[src/rtl/maxima_pkg.sv]
// -----------------------------------------------------------------------------
// maxima_pkg
// Shared definitions for the maxima serializer arbiter and the maxima PISO:
//   - arb_state_t : arbiter FSM state encoding
//   - DEF_MAXIMAS_COUNT / DEF_BIN_W : default vector geometry, which must match
//     the PISO instance
//   - id_width()  : width of a source id for a given number of requesters
// -----------------------------------------------------------------------------
package maxima_pkg;

  localparam int DEF_MAXIMAS_COUNT = 11;
  localparam int DEF_BIN_W         = 9;

  typedef enum logic [2:0] {
    IDLE       = 3'd0,
    LOAD       = 3'd1,
    WAIT_START = 3'd2,
    STREAM     = 3'd3,
    DONE       = 3'd4
  } arb_state_t;

  // A single requester still needs a 1-bit id so the port never collapses.
  function automatic int id_width(input int n);
    if (n > 1) begin
      return $clog2(n);
    end else begin
      return 1;
    end
  endfunction

endpackage

[src/rtl/maxima_serializer_arbiter_rr.sv]
// -----------------------------------------------------------------------------
// rr_arbiter
// Combinational round-robin picker. The search starts at the unit after ptr
// and wraps modulo NUM_REQ, so the unit at ptr (normally the one served last)
// has the lowest priority.
// Ports:
//   req         in  NUM_REQ  request vector
//   ptr         in  IDW      last served index
//   grant       out IDW      selected index (0 when nothing is requested)
//   grant_valid out 1        at least one request bit was set
// -----------------------------------------------------------------------------
module rr_arbiter
  import maxima_pkg::*;
#(
  parameter int NUM_REQ = 4,
  parameter int IDW     = id_width(NUM_REQ)
) (
  input  logic [NUM_REQ-1:0] req,
  input  logic [IDW-1:0]     ptr,
  output logic [IDW-1:0]     grant,
  output logic               grant_valid
);

  logic [IDW-1:0] idx_s;

  // First set request walking from ptr+1 with wrap-around.
  always_comb begin
    grant       = '0;
    grant_valid = 1'b0;
    idx_s       = '0;
    for (int k = 1; k <= NUM_REQ; k++) begin
      idx_s = IDW'((int'(ptr) + k) % NUM_REQ);
      if (!grant_valid && req[idx_s]) begin
        grant       = idx_s;
        grant_valid = 1'b1;
      end else begin
        grant       = grant;
        grant_valid = grant_valid;
      end
    end
  end

endmodule

[src/rtl/maxima_serializer_arbiter.sv]
// -----------------------------------------------------------------------------
// maxima_serializer_arbiter
// Shares one maxima PISO between NUM_REQ peak-extraction units. Units are
// granted in round-robin order; the granted vector is loaded into the PISO,
// the burst is tracked through the PISO output_active flag, and the unit is
// acknowledged once the burst ends (or a timeout fires). The serial stream is
// tagged with the owning unit id.
// Ports:
//   clk, reset   clock, asynchronous active-high reset (shared with the PISO)
//   req          per-unit request, held with stable data until ack
//   req_data     flattened vectors, unit u peak i at [(u*MC+i)*BIN_W +: BIN_W]
//   ack          one-cycle completion pulse to the granted unit
//   piso_load    one-cycle PISO load strobe
//   piso_data    granted vector (0 while idle)
//   piso_active  PISO output_active
//   src_id       id of the unit owning the PISO
//   src_valid    src_id tags the stream (WAIT_START and STREAM)
//   busy         arbiter not idle
//   err_timeout  sticky PISO timeout flag
// -----------------------------------------------------------------------------
module maxima_serializer_arbiter
  import maxima_pkg::*;
#(
  parameter int NUM_REQ       = 4,
  parameter int MAXIMAS_COUNT = DEF_MAXIMAS_COUNT,
  parameter int BIN_W         = DEF_BIN_W,
  parameter int TIMEOUT       = 32
) (
  input  logic                              clk,
  input  logic                              reset,
  input  logic [NUM_REQ-1:0]                req,
  input  logic [NUM_REQ*MAXIMAS_COUNT*BIN_W-1:0] req_data,
  output logic [NUM_REQ-1:0]                ack,
  output logic                              piso_load,
  output logic [MAXIMAS_COUNT*BIN_W-1:0]    piso_data,
  input  logic                              piso_active,
  output logic [id_width(NUM_REQ)-1:0]      src_id,
  output logic                              src_valid,
  output logic                              busy,
  output logic                              err_timeout
);

  localparam int IDW = id_width(NUM_REQ);
  localparam int CW  = $clog2(TIMEOUT + 1);
  localparam int VW  = MAXIMAS_COUNT * BIN_W;
  localparam logic [NUM_REQ-1:0] ACK_LSB = {{(NUM_REQ-1){1'b0}}, 1'b1};
  localparam logic [CW-1:0]      CNT_LAST = CW'(TIMEOUT - 1);
  localparam logic [CW-1:0]      CNT_ONE  = {{(CW-1){1'b0}}, 1'b1};

  arb_state_t      state_r, state_nxt;
  logic [CW-1:0]   cnt_r, cnt_nxt;
  logic [IDW-1:0]  rr_ptr_r, rr_ptr_nxt;
  logic [IDW-1:0]  src_id_r, src_id_nxt;
  logic            err_r, err_nxt;
  logic [NUM_REQ-1:0] ack_r;
  logic            piso_load_r;
  logic            src_valid_r;
  logic            busy_r;
  logic [IDW-1:0]  grant_s;
  logic            grant_valid_s;
  logic [VW-1:0]   vec_s [NUM_REQ];

  rr_arbiter #(
    .NUM_REQ (NUM_REQ),
    .IDW     (IDW)
  ) u_rr (
    .req         (req),
    .ptr         (rr_ptr_r),
    .grant       (grant_s),
    .grant_valid (grant_valid_s)
  );

  genvar gu;
  generate
    for (gu = 0; gu < NUM_REQ; gu++) begin : g_vec
      assign vec_s[gu] = req_data[gu*VW +: VW];
    end
  endgenerate

  // FSM state, timeout counter, round-robin pointer, latched id, sticky error.
  always_ff @(posedge clk or posedge reset) begin
    if (reset) begin
      state_r  <= IDLE;
      cnt_r    <= '0;
      rr_ptr_r <= IDW'(NUM_REQ - 1);
      src_id_r <= '0;
      err_r    <= 1'b0;
    end else begin
      state_r  <= state_nxt;
      cnt_r    <= cnt_nxt;
      rr_ptr_r <= rr_ptr_nxt;
      src_id_r <= src_id_nxt;
      err_r    <= err_nxt;
    end
  end

  // Next-state logic; the counter only runs while waiting on the PISO.
  always_comb begin
    state_nxt  = state_r;
    cnt_nxt    = cnt_r;
    rr_ptr_nxt = rr_ptr_r;
    src_id_nxt = src_id_r;
    err_nxt    = err_r;
    case (state_r)
      IDLE: begin
        cnt_nxt = '0;
        if (grant_valid_s) begin
          src_id_nxt = grant_s;
          state_nxt  = LOAD;
        end else begin
          state_nxt  = IDLE;
        end
      end
      LOAD: begin
        cnt_nxt   = '0;
        state_nxt = WAIT_START;
      end
      WAIT_START: begin
        if (piso_active) begin
          cnt_nxt   = '0;
          state_nxt = STREAM;
        end else if (cnt_r == CNT_LAST) begin
          cnt_nxt   = cnt_r + CNT_ONE;
          err_nxt   = 1'b1;
          state_nxt = DONE;
        end else begin
          cnt_nxt   = cnt_r + CNT_ONE;
        end
      end
      STREAM: begin
        if (!piso_active) begin
          state_nxt = DONE;
        end else if (cnt_r == CNT_LAST) begin
          cnt_nxt   = cnt_r + CNT_ONE;
          err_nxt   = 1'b1;
          state_nxt = DONE;
        end else begin
          cnt_nxt   = cnt_r + CNT_ONE;
        end
      end
      DONE: begin
        // The unit just served becomes the lowest priority next time.
        rr_ptr_nxt = src_id_r;
        cnt_nxt    = '0;
        state_nxt  = IDLE;
      end
      default: begin
        cnt_nxt   = '0;
        state_nxt = IDLE;
      end
    endcase
  end

  // Outputs registered from the next state so they line up with state_r.
  always_ff @(posedge clk or posedge reset) begin
    if (reset) begin
      ack_r       <= '0;
      piso_load_r <= 1'b0;
      src_valid_r <= 1'b0;
      busy_r      <= 1'b0;
    end else begin
      ack_r       <= (state_nxt == DONE) ? (ACK_LSB << src_id_r) : '0;
      piso_load_r <= (state_nxt == LOAD);
      src_valid_r <= (state_nxt == WAIT_START) || (state_nxt == STREAM);
      busy_r      <= (state_nxt != IDLE);
    end
  end

  // Vector mux driven by the latched id; zero while idle.
  always_comb begin
    piso_data = '0;
    if (state_r != IDLE) begin
      piso_data = vec_s[src_id_r];
    end else begin
      piso_data = '0;
    end
  end

  assign ack         = ack_r;
  assign piso_load   = piso_load_r;
  assign src_id      = src_id_r;
  assign src_valid   = src_valid_r;
  assign busy        = busy_r;
  assign err_timeout = err_r;

endmodule

[config.mk]
export PLATFORM = asap7
export DESIGN_NAME = maxima_serializer_arbiter
export DESIGN_NICKNAME = d
export VERILOG_FILES = /design/src/rtl/maxima_pkg.sv /design/src/rtl/maxima_serializer_arbiter_rr.sv /design/src/rtl/maxima_serializer_arbiter.sv
export SDC_FILE = /design/constraint.sdc
export NUM_CORES = 1
export LEC_CHECK = 0
export ABC_AREA = 1
export BUFFER_PORTS_ARGS = -buffer_cell BUFx2_ASAP7_75t_R
export CAP_MARGIN = 20
export CORE_ASPECT_RATIO = 0.8
export CORE_MARGIN = 2
export CORE_UTILIZATION = 30
export CORNER = TC
export CTS_CLUSTER_DIAMETER = 15
export DETAILED_ROUTE_END_ITERATION = 8
export GPL_ROUTABILITY_DRIVEN = 0
export PLACE_DENSITY = 0.7
export SLEW_MARGIN = 40
export SYNTH_ARGS = -nofsm -noshare
export SYNTH_HDL_FRONTEND = slang
export SYNTH_SLANG_ARGS = --single-unit
[constraint.sdc]
# times in ps, capacitances in fF
create_clock -name clk -period 320 [get_ports clk]
set_input_delay 64 -clock clk [delete_from_list [all_inputs] [get_ports clk]]
set_output_delay 64 -clock clk [all_outputs]
set_load 1 [all_outputs]
==> key figures, run 1 <==
Route
  • DR pass1 iterations: 4
  • Via density: 7.51
  • # DRC: 0
  • Post-route antenna net violation count: 0
  • WL per Instance: 3.37 µm
  • Via count: 8346
  • DR iter-0 viols: 146
  • Final wirelength: 3750 µm

STA
  • Setup Skew: 3.20 ps
  • Fmax: 2620 MHz
  • Worst-Margin Slew: 175 ps
  • Final Setup Violations: 99
  • Fin worst setup slack: -62.0 ps
  • RSZ-0062 raised after global routing: true
  • Setup_tns: -4912 ps
  • Slew Viols, Final: 0
  • Post-layout minimum cycle time: 382 ps
  • Fin crit share: 119%
  • Relative slew slack: 45.2%
  • Final Hold Vio Count: 0

Floorplan
  • Die width: 19.7 µm
  • Total die area: 326 µm²
  • Rows: 45
  • Core Area: 190 µm²
  • Initial Utilization: 31.2%
  • Top-Level Pins: 512
  • Die Y: 16.6 µm

Worst setup path
  • Req. time, crit path: 256 ps
  • Crit Path Max Fanout: 55
  • Register-to-Register Path Depth: 8
  • Critical path capture point type: output pin
  • Crit Path Category: register to output pin
  • CP Launch Type: register
  • Worst Path Arrival: 318 ps

Clocking
  • Reg clk slew, reported paths: 22 ps
  • CTS Hold Bufs: 0
  • Max clock buf depth: 2
  • CTS tree: done
  • CTS buffer count: 3
  • Clk sink count: 20
  • Worst-skew pair later-pin latency: 52 ps
  • Root Driver: BUFx4
  • H-tree depth: 1

Global route
  • M4 usage: 9.58%
  • First-pass GRT wire length: 4970 µm
  • Overall routing resource usage: 12.5%
  • Grt M2 use: 22.1%
  • Largest net degree at the start of global routing: 60
  • Vias in the first global route: 7361
  • M3 Usage GRT: 18.3%
  • Grt total ovfl: 0
  • GR peak layer: M2

Layout
  • Layout area overhead: 78.0%
  • Area of the multi-input gates: 46.7 µm²
  • Non-Filler Instances: 1112
  • Layout cell share with drive strength beyond 1: 72.1%
  • Most frequent cells in the layout: 464 x BUFx2, 138 x AO22x1, 103 x OA21x2, 61 x AO22x2, 60 x BUFx3
  • FF/Latch Area: 7.58 µm²
  • Layout fillers: 1006
  • Number of antenna diodes: 0
  • Most common cell after layout, fill and taps aside: BUFx2
  • Nets: 1426

Power
  • Cell Pwr Density: 20500 mW/mm²
  • Max IR drop VDD: 6.56 mV
  • P_leak: 90.6 nW

Synth
  • Yosys reg bits: 20
  • Post-synthesis sequential area ratio: 12.8%
  • Synthesized area per cell: 0.117 µm²
  • Yosys warns: 1
  • Post-Syn Instances: 504
  • Distinct cells, synth: 24
  • Mapped cell area: 59.2 µm²

Status
  • Status: finished, violations left
  • Violations in the final reports: negative setup slack

Placement
  • Placed cells: 1085
  • Post-detail-place hpwl: 3120 µm
  • # port buffers: 511

Hold path
  • Worst min-delay path class: primary input to async pin

Flow run
  • Max-cap violation count: 0
per-stage QoR:
stage | total power [mW] | setup slack (ps) | utilization, % | hold WS, ps | instance area (µm²)
global placement | 1.79 | 6.77 | 52.0 | 55.8 | 98.5
global route | 2.24 | -60.6 | 55.6 | 54.5 | 105
finish | 2.16 | -62.0 | 55.6 | 50.5 | 105
CTS | 1.93 | -43.1 | 53.2 | 51.0 | 101
floorplan | 1.23 | 31.3 | - | 53.9 | 60.0
detailed placement | 1.80 | 3.89 | 52.0 | 55.3 | 98.5
kinds of logic after synthesis:
family | after synthesis | share of synthesized area [%]
xor+xnor | 1 | 0.271
simple gates | 65 | 10.5
buf+inv | 91 | 10.0
flops | 20 | 12.8
compound gates | 326 | 66.3
other cells | 1 | 0.0739
state kept, by name, summed over array words and instances, names as in the netlist:
register	flops
cnt_r	6
ack	4
rr_ptr_r	2
src_id	2
state_r	2
busy	1
err_timeout	1
piso_load	1
src_valid	1
final timing paths:
path,startpoint,endpoint,slack (ps)
worst max-delay path,src_id[1]$_DFFE_PP0P_,piso_data[63],-62
worst min-delay path,reset,busy$_DFF_PP0_,50
worst max register to register,rr_ptr_r[0]$_DFFE_PP1P_,src_id[1]$_DFFE_PP0P_,47
worst min register to register,err_timeout$_DFFE_PP0P_,err_timeout$_DFFE_PP0P_,56
max in group asynchronous,reset,rr_ptr_r[0]$_DFFE_PP1P_,195
min in group clk,piso_active,state_r[0]$_DFF_PP0_,54
report_power, final:
group / leakage [nW] / total, mW / internal, mW / switching [mW]
combinational: 86.8 / 2.01 / 1.16 / 0.853
sequential: 3.21 / 0.100 / 0.0875 / 0.0128
clock: 0.597 / 0.0495 / 0.0274 / 0.0221
total: 90.6 / 2.16 / 1.27 / 0.887
cell usage after synthesis:
cell type | instances | share of area (%)
AO22x1 | 199 | 44
OA21x2 | 103 | 18
BUFx2 | 51 | 6.3
INVx1 | 30 | 2.2
NOR2x1 | 26 | 3.8
DFFASRHQNx1 | 20 | 13
NAND2x1 | 19 | 2.8
OAI21x1 | 11 | 2.2
AOI21x1 | 7 | 1.4
AO21x1 | 6 | 0.89
OR3x1 | 5 | 0.74
AND2x2 | 4 | 0.59
INVx2 | 4 | 0.39
NAND2x2 | 4 | 0.99
NAND3x1 | 3 | 0.81
AND3x1 | 2 | 0.30
BUFx3 | 2 | 0.30
INVx4 | 2 | 0.30
AND4x1 | 1 | 0.17
BUFx12f | 1 | 0.44
INVx3 | 1 | 0.12
NOR2x2 | 1 | 0.25
TIEHIx1 | 1 | 0.074
XOR2x2 | 1 | 0.27
metal layers:
| layer | routed length (µm) | up-vias |
|---|---|---|
| M1 | - | 2972 |
| M2 | 1040 | 4019 |
| M3 | 1280 | 923 |
| M4 | 735 | 420 |
| M5 | 696 | 10 |
| M6 | 0 | 2 |
| M7 | 0 | - |
cell type report:
cell class | instances | area share [%]
well taps | 90 | 2.49
repair buffers | 549 | 42.9
tie cells | 20 | 0.830
inverters | 37 | 1.72
flip-flops and latches | 20 | 7.20
clock buffers | 4 | 0.457
multi-input cells | 392 | 44.4
worst max-delay path, stage by stage (launching register included):
cell and delay [ps]:
DFFASRHQNx1 69, BUFx3 27, NOR2x2 18, BUFx24 31, AO22x2 43, OA21x2 21
BUFx2 21
what timing repair did:
item                                    in CTS  in global routing
gates cloned                                 4                  7
resized for setup                           34                110
setup buffers                                6                  6
endpoints found under the setup margin      99                 99
pin swaps                                   12                 60
Note: power is estimated with default switching activity, not from simulation.
==> run 2, diff against run 1 <==
Settings changed: CTS_BUF_LIST set to BUFx16f_ASAP7_75t_R.
==> key figures, run 2 (synthesis gave the netlist of run 1 again) <==
Status
  • Status: finished, violations left
  • Violations in the final reports: negative setup slack

STA
  • RSZ-0062 raised after global routing: true
  • Relative slew slack: 72.9%
  • Final Setup Violations: 99
  • Post-layout minimum cycle time: 355 ps
  • Fin crit share: 111%
  • Slew Viols, Final: 0
  • Final Hold Vio Count: 0
  • Setup Skew: 1.68 ps
  • Fmax: 2820 MHz
  • Fin worst setup slack: -35.2 ps
  • Worst-Margin Slew: 86.6 ps

Power
  • P_leak: 98.5 nW
  • Max IR drop VDD: 6.82 mV
  • Final Total Pwr: 2.35 mW
  • Cell Pwr Density: 21400 mW/mm²

Clocking
  • H-tree depth: 1
  • CTS tree: done
  • Reg clk slew, reported paths: 10 ps
  • Clk sink count: 20
  • Root Driver: BUFx16f
  • Worst-skew pair later-pin latency: 36 ps
  • CTS buffer count: 3
  • Max clock buf depth: 2

Worst setup path
  • Worst Path Arrival: 291 ps
  • Crit Path Max Fanout: 52
  • Setup slack, reg-to-reg: 44 ps
  • Register-to-Register Path Depth: 6
  • FF-to-FF End: src_id[1]$_DFFE_PP0P_
  • R2R Path Start: src_valid$_DFF_PP0_
  • Crit Path Category: register to output pin
  • Critical path capture point type: output pin
  • Req. time, crit path: 256 ps
  • CP Launch Type: register

Placement
  • # port buffers: 511
  • Post-Place Setup Slack: 3.89 ps
  • Post-detail-place hpwl: 3120 µm

Layout
  • Number of antenna diodes: 0
  • Layout cell share with drive strength beyond 1: 73.7%
  • FF/Latch Area: 7.58 µm²
  • Layout fillers: 982
  • Most frequent cells in the layout: 445 x BUFx2, 127 x AO22x1, 103 x OA21x2, 77 x BUFx3, 72 x AO22x2
  • Layout area overhead: 84.7%
  • Largest register FFs: 6
  • Top reg by flops: cnt_r
  • Nets: 1442
  • Most common cell after layout, fill and taps aside: BUFx2
  • Area of the multi-input gates: 46.9 µm²

Global route
  • Largest net degree at the start of global routing: 60
  • Vias in the first global route: 7439
  • First-pass GRT wire length: 5060 µm
  • Overall routing resource usage: 12.8%
  • Grt total ovfl: 0

Route
  • DR pass1 iterations: 4
  • Post-route antenna net violation count: 0
  • DR iter-0 viols: 136
  • # DRC: 0
  • WL M2: 1060 µm
  • Final wirelength: 3860 µm
  • Via density: 7.52
  • Via count: 8487
  • WL per Instance: 3.42 µm
  • M4 WL: 760 µm
  • DR WL M3: 1340 µm

Floorplan
  • Total die area: 326 µm²
  • Core Area: 190 µm²
  • Rows: 45
  • Initial Utilization: 31.2%
  • Top-Level Pins: 512
  • Die Y: 16.6 µm
  • Die width: 19.7 µm

Flow run
  • Max-cap violation count: 0

Hold path
  • Worst min-delay path class: primary input to async pin
==> run 2: cell types whose count changed in the layout (fill, tap and decap cells not counted), moves of 2 or more <==
cell,change
BUFx2,-19
BUFx3,+17
BUFx6f,+12
AO22x1,-11
AO22x2,+11
BUFx12f,+4
BUFx16f,+4
BUFx4,-3
BUFx4f,+2
==> run 2: worst max-delay path by stage <==
| stage | from | to | slack [ps] | depth (start not counted) |
|---|---|---|---|---|
| after global placement | src_id[1]$_DFFE_PP0P_ | piso_data[52] | 7 | 6 |
| after detailed placement | src_id[1]$_DFFE_PP0P_ | piso_data[49] | 4 | 6 |
| after floorplan | state_r[0]$_DFF_PP0_ | piso_data[88] | 31 | 6 |
| after CTS | src_id[1]$_DFFE_PP0P_ | piso_data[58] | -21 | 8 |
| after global routing | src_id[1]$_DFFE_PP0P_ | piso_data[42] | -40 | 8 |
| final | src_id[1]$_DFFE_PP0P_ | piso_data[52] | -35 | 6 |
==> run 2: repair_timing <==
action / CTS / global route
resized for setup: 88 / 110
setup buffers: 9 / 10
gates cloned: 9 / 9
setup endpoints to repair: 99 / 99
hold buffers: 0 / 0
pin swaps: 16 / 38
==> run 2: final cells by class <==
type | instances | share of cell area [%]
clock buffer | 3 | 0.880
inverter | 37 | 1.67
timing repair buffer | 565 | 44.4
multi-input combinational | 392 | 42.9
sequential | 20 | 6.93
tap | 90 | 2.40
clock inverter | 1 | 0.0533
tie | 20 | 0.800
==> run 2: power breakdown <==
group / total [mW] / switching [mW] / internal (mW)
combinational: 2.15 / 0.885 / 1.26
clock: 0.0938 / 0.0282 / 0.0657
sequential: 0.102 / 0.0132 / 0.0884
total: 2.35 / 0.926 / 1.42
==> run 2: critical path, cell delays in order, from the launching register on <==
cell and delay, ps:
DFFASRHQNx1 67, BUFx3 30, AND2x4 26, BUFx12f 22, AO22x2 41, OA21x2 23
BUFx2 20
==> run 2: metrics by stage <==
stage               instance area [µm²]  std cells  utilization [%]  hold WS [ps]  setup TNS [ps]
floorplan                          60.0        523                -          53.9               0
global placement                   98.5       1085             52.0          55.8               0
detailed placement                 98.5       1085             52.0          55.3               0
CTS                                 104       1107             55.0          56.4           -1678
global route                        109       1128             57.7          38.8           -3498
finish                              109       1128             57.7          38.8           -2847
==> run 2: metal layers <==
layer	GRT usage, %	part of all wire, %	vias to the layer above
M4	9.45	20	424
M5	14.0	18	10
M7	0	0	-
M2	22.9	28	4075
M3	18.6	35	972
M1	-	-	3004
M6	0	0	2
==> run 3, diff against run 2 <==
--- a/config.mk
+++ b/config.mk
@@ -9,13 +9,13 @@
 export BUFFER_PORTS_ARGS = -buffer_cell BUFx2_ASAP7_75t_R
 export CAP_MARGIN = 20
-export CORE_ASPECT_RATIO = 0.8
-export CORE_MARGIN = 2
-export CORE_UTILIZATION = 30
+export CORE_AREA = 2 2 15.4 15.6
 export CORNER = TC
 export CTS_BUF_LIST = BUFx16f_ASAP7_75t_R
 export CTS_CLUSTER_DIAMETER = 15
 export DETAILED_ROUTE_END_ITERATION = 8
+export DIE_AREA = 0 0 17.4 17.6
 export GPL_ROUTABILITY_DRIVEN = 0
-export PLACE_DENSITY = 0.7
+export MAX_ROUTING_LAYER = M5
+export PLACE_DENSITY = 0.76
 export SLEW_MARGIN = 40
 export SYNTH_ARGS = -nofsm -noshare
==> constraint.sdc (replaced) <==
# times in ps, capacitances in fF
create_clock -name clk -period 320 [get_ports clk]
set_input_delay 64 -clock clk [delete_from_list [all_inputs] [get_ports clk]]
set_output_delay 64 -clock clk [all_outputs]
set_load 2 [all_outputs]
==> key figures, run 3 (synthesis gave the netlist of run 1 again) <==
Power
  • P_leak: 87.0 nW
  • Clock share of power: 4.3%
  • Final Total Pwr: 2.22 mW
  • Reg power frac: 4.5%
  • Int Pwr: 1.22 mW
  • Max IR drop VDD: 6.83 mV
  • Switch share: 44.9%
  • Comb power frac: 91.2%
  • NetSw: 0.999 mW
  • Cell Pwr Density: 21300 mW/mm²

Placement
  • Post-detail-place hpwl: 3270 µm
  • # port buffers: 511
  • Post-Place Setup Slack: 11.8 ps

Worst setup path
  • CP Launch Type: register
  • Critical path capture point type: output pin
  • Crit path max-delay family: buffers and inverters
  • CP bufs+invs: 3
  • Cell chain of the critical path: BUFx6f > AND2x2 > BUFx10 > AO22x1 > OA21x2 > BUFx2
  • Req. time, crit path: 256 ps
  • Crit Path Max Fanout: 52
  • Largest stage delay, worst path: 60 ps
  • CP max-delay cell: DFFASRHQNx1
  • Crit Path Category: register to output pin
  • Worst Path Arrival: 290 ps

Floorplan
  • Total die area: 306 µm²
  • Die width: 17.4 µm
  • Initial Utilization: 33.5%
  • Core Area: 176 µm²
  • Die Y: 17.6 µm
  • Top-Level Pins: 512
  • Rows: 49

STA
  • Slew Viols, Final: 0
  • Worst-Margin Slew: 89.6 ps
  • RSZ-0062 raised after global routing: true
  • Post-layout minimum cycle time: 354 ps
  • Relative slew slack: 72.0%
  • Fin worst setup slack: -34.0 ps
  • Setup Skew: 1.81 ps
  • Min Hold Slack: 46.1 ps
  • Setup_tns: -1927 ps
  • Fmax: 2820 MHz
  • Final Setup Violations: 99
  • Fin crit share: 111%
  • Final Hold Vio Count: 0

Status
  • Status: finished, violations left
  • Violations in the final reports: negative setup slack

Route
  • Via count: 8554
  • Via density: 7.66
  • Top Metal Used: M5
  • DR iter-0 viols: 130
  • Final wirelength: 3930 µm
  • WL M2: 1070 µm
  • Post-route antenna net violation count: 0
  • # DRC: 0
  • DR WL M3: 1470 µm
  • WL per Instance: 3.52 µm
  • M4 WL: 804 µm
  • DR pass1 iterations: 4

Clocking
  • CTS tree: done
  • Clk sink count: 20
  • Max clock buf depth: 2
  • Worst-skew pair later-pin latency: 37 ps
  • CTS buffer count: 3
  • Reg clk slew, reported paths: 10 ps
  • Root Driver: BUFx16f
  • H-tree depth: 1

Layout
  • Core Util, Final: 59.0%
  • Most common cell after layout, fill and taps aside: BUFx2
  • Number of antenna diodes: 0
  • Most frequent cells in the layout: 493 x BUFx2, 184 x AO22x1, 103 x OA21x2, 30 x INVx1, 24 x BUFx6f
  • Nets: 1423
  • Layout area overhead: 76.0%
  • Top reg by flops: cnt_r
  • Largest register FFs: 6
  • Layout cell share with drive strength beyond 1: 67.6%

Hold path
  • Worst min-delay path class: primary input to async pin

Global route
  • Grt total ovfl: 0
  • Overall routing resource usage: 18.6%
  • First-pass GRT wire length: 5180 µm
  • Largest net degree at the start of global routing: 59
  • Vias in the first global route: 7506

Flow run
  • Max-cap violation count: 0
==> run 3: cell count changes in the layout (fill, tap and decap cells not counted), sizes merged <==
cell  previous run  this run
BUF            568       549
==> run 3: final cells by class <==
cell class / count / area, µm²
fill: 947 / 72.3
tie: 20 / 0.875
multi-input combinational: 392 / 46.0
inverter: 37 / 1.84
sequential: 20 / 7.58
clock inverter: 1 / 0.0729
tap: 98 / 2.86
timing repair buffer: 546 / 44.0
clock buffer: 3 / 0.962
==> run 3: power groups by stage <==
stage	clock network (mW)	registers [mW]	logic [mW]
detailed placement	0	0.105	1.78
finish	0.0954	0.100	2.03
floorplan	0	0.105	1.25
global route	0.0988	0.101	2.10
global placement	0	0.104	1.78
CTS	0.0956	0.100	1.98
==> run 3: final timing paths <==
kind / startpoint / endpoint / cells past startpoint / slack (ps)
max: src_id[1]$_DFFE_PP0P_ / piso_data[36] / 6 / -34
max reg2reg: src_valid$_DFF_PP0_ / busy$_DFF_PP0_ / 6 / 38
min reg2reg: err_timeout$_DFFE_PP0P_ / err_timeout$_DFFE_PP0P_ / 1 / 56
min in group clk: err_timeout$_DFFE_PP0P_ / err_timeout$_DFFE_PP0P_ / 1 / 56
max in group asynchronous: reset / cnt_r[4]$_DFFE_PP0P_ / 3 / 206
min: reset / src_valid$_DFF_PP0_ / 2 / 46
==> run 3: repair_timing <==
| action | CTS | global route |
|---|---|---|
| cloned | 8 | 1 |
| resized for setup | 69 | 23 |
| setup buffers | 8 | 2 |
| setup endpoints to repair | 99 | 99 |
| pin swaps | 5 | 4 |
| hold buffers | 0 | 0 |
==> run 3: through the flow <==
step / std cells / area [µm²]
after global routing: 1117 / 104
after CTS: 1114 / 103
after detailed placement: 1094 / 98.0
after floorplan: 523 / 60.0
after global placement: 1094 / 98.0
final: 1117 / 104
==> run 3: routing by layer <==
layer	global-route usage [%]	vias up
M1	-	2966
M2	26.5	4162
M3	24.2	1049
M4	9.73	377
M5	11.0	0
M6	-	0
M7	-	-
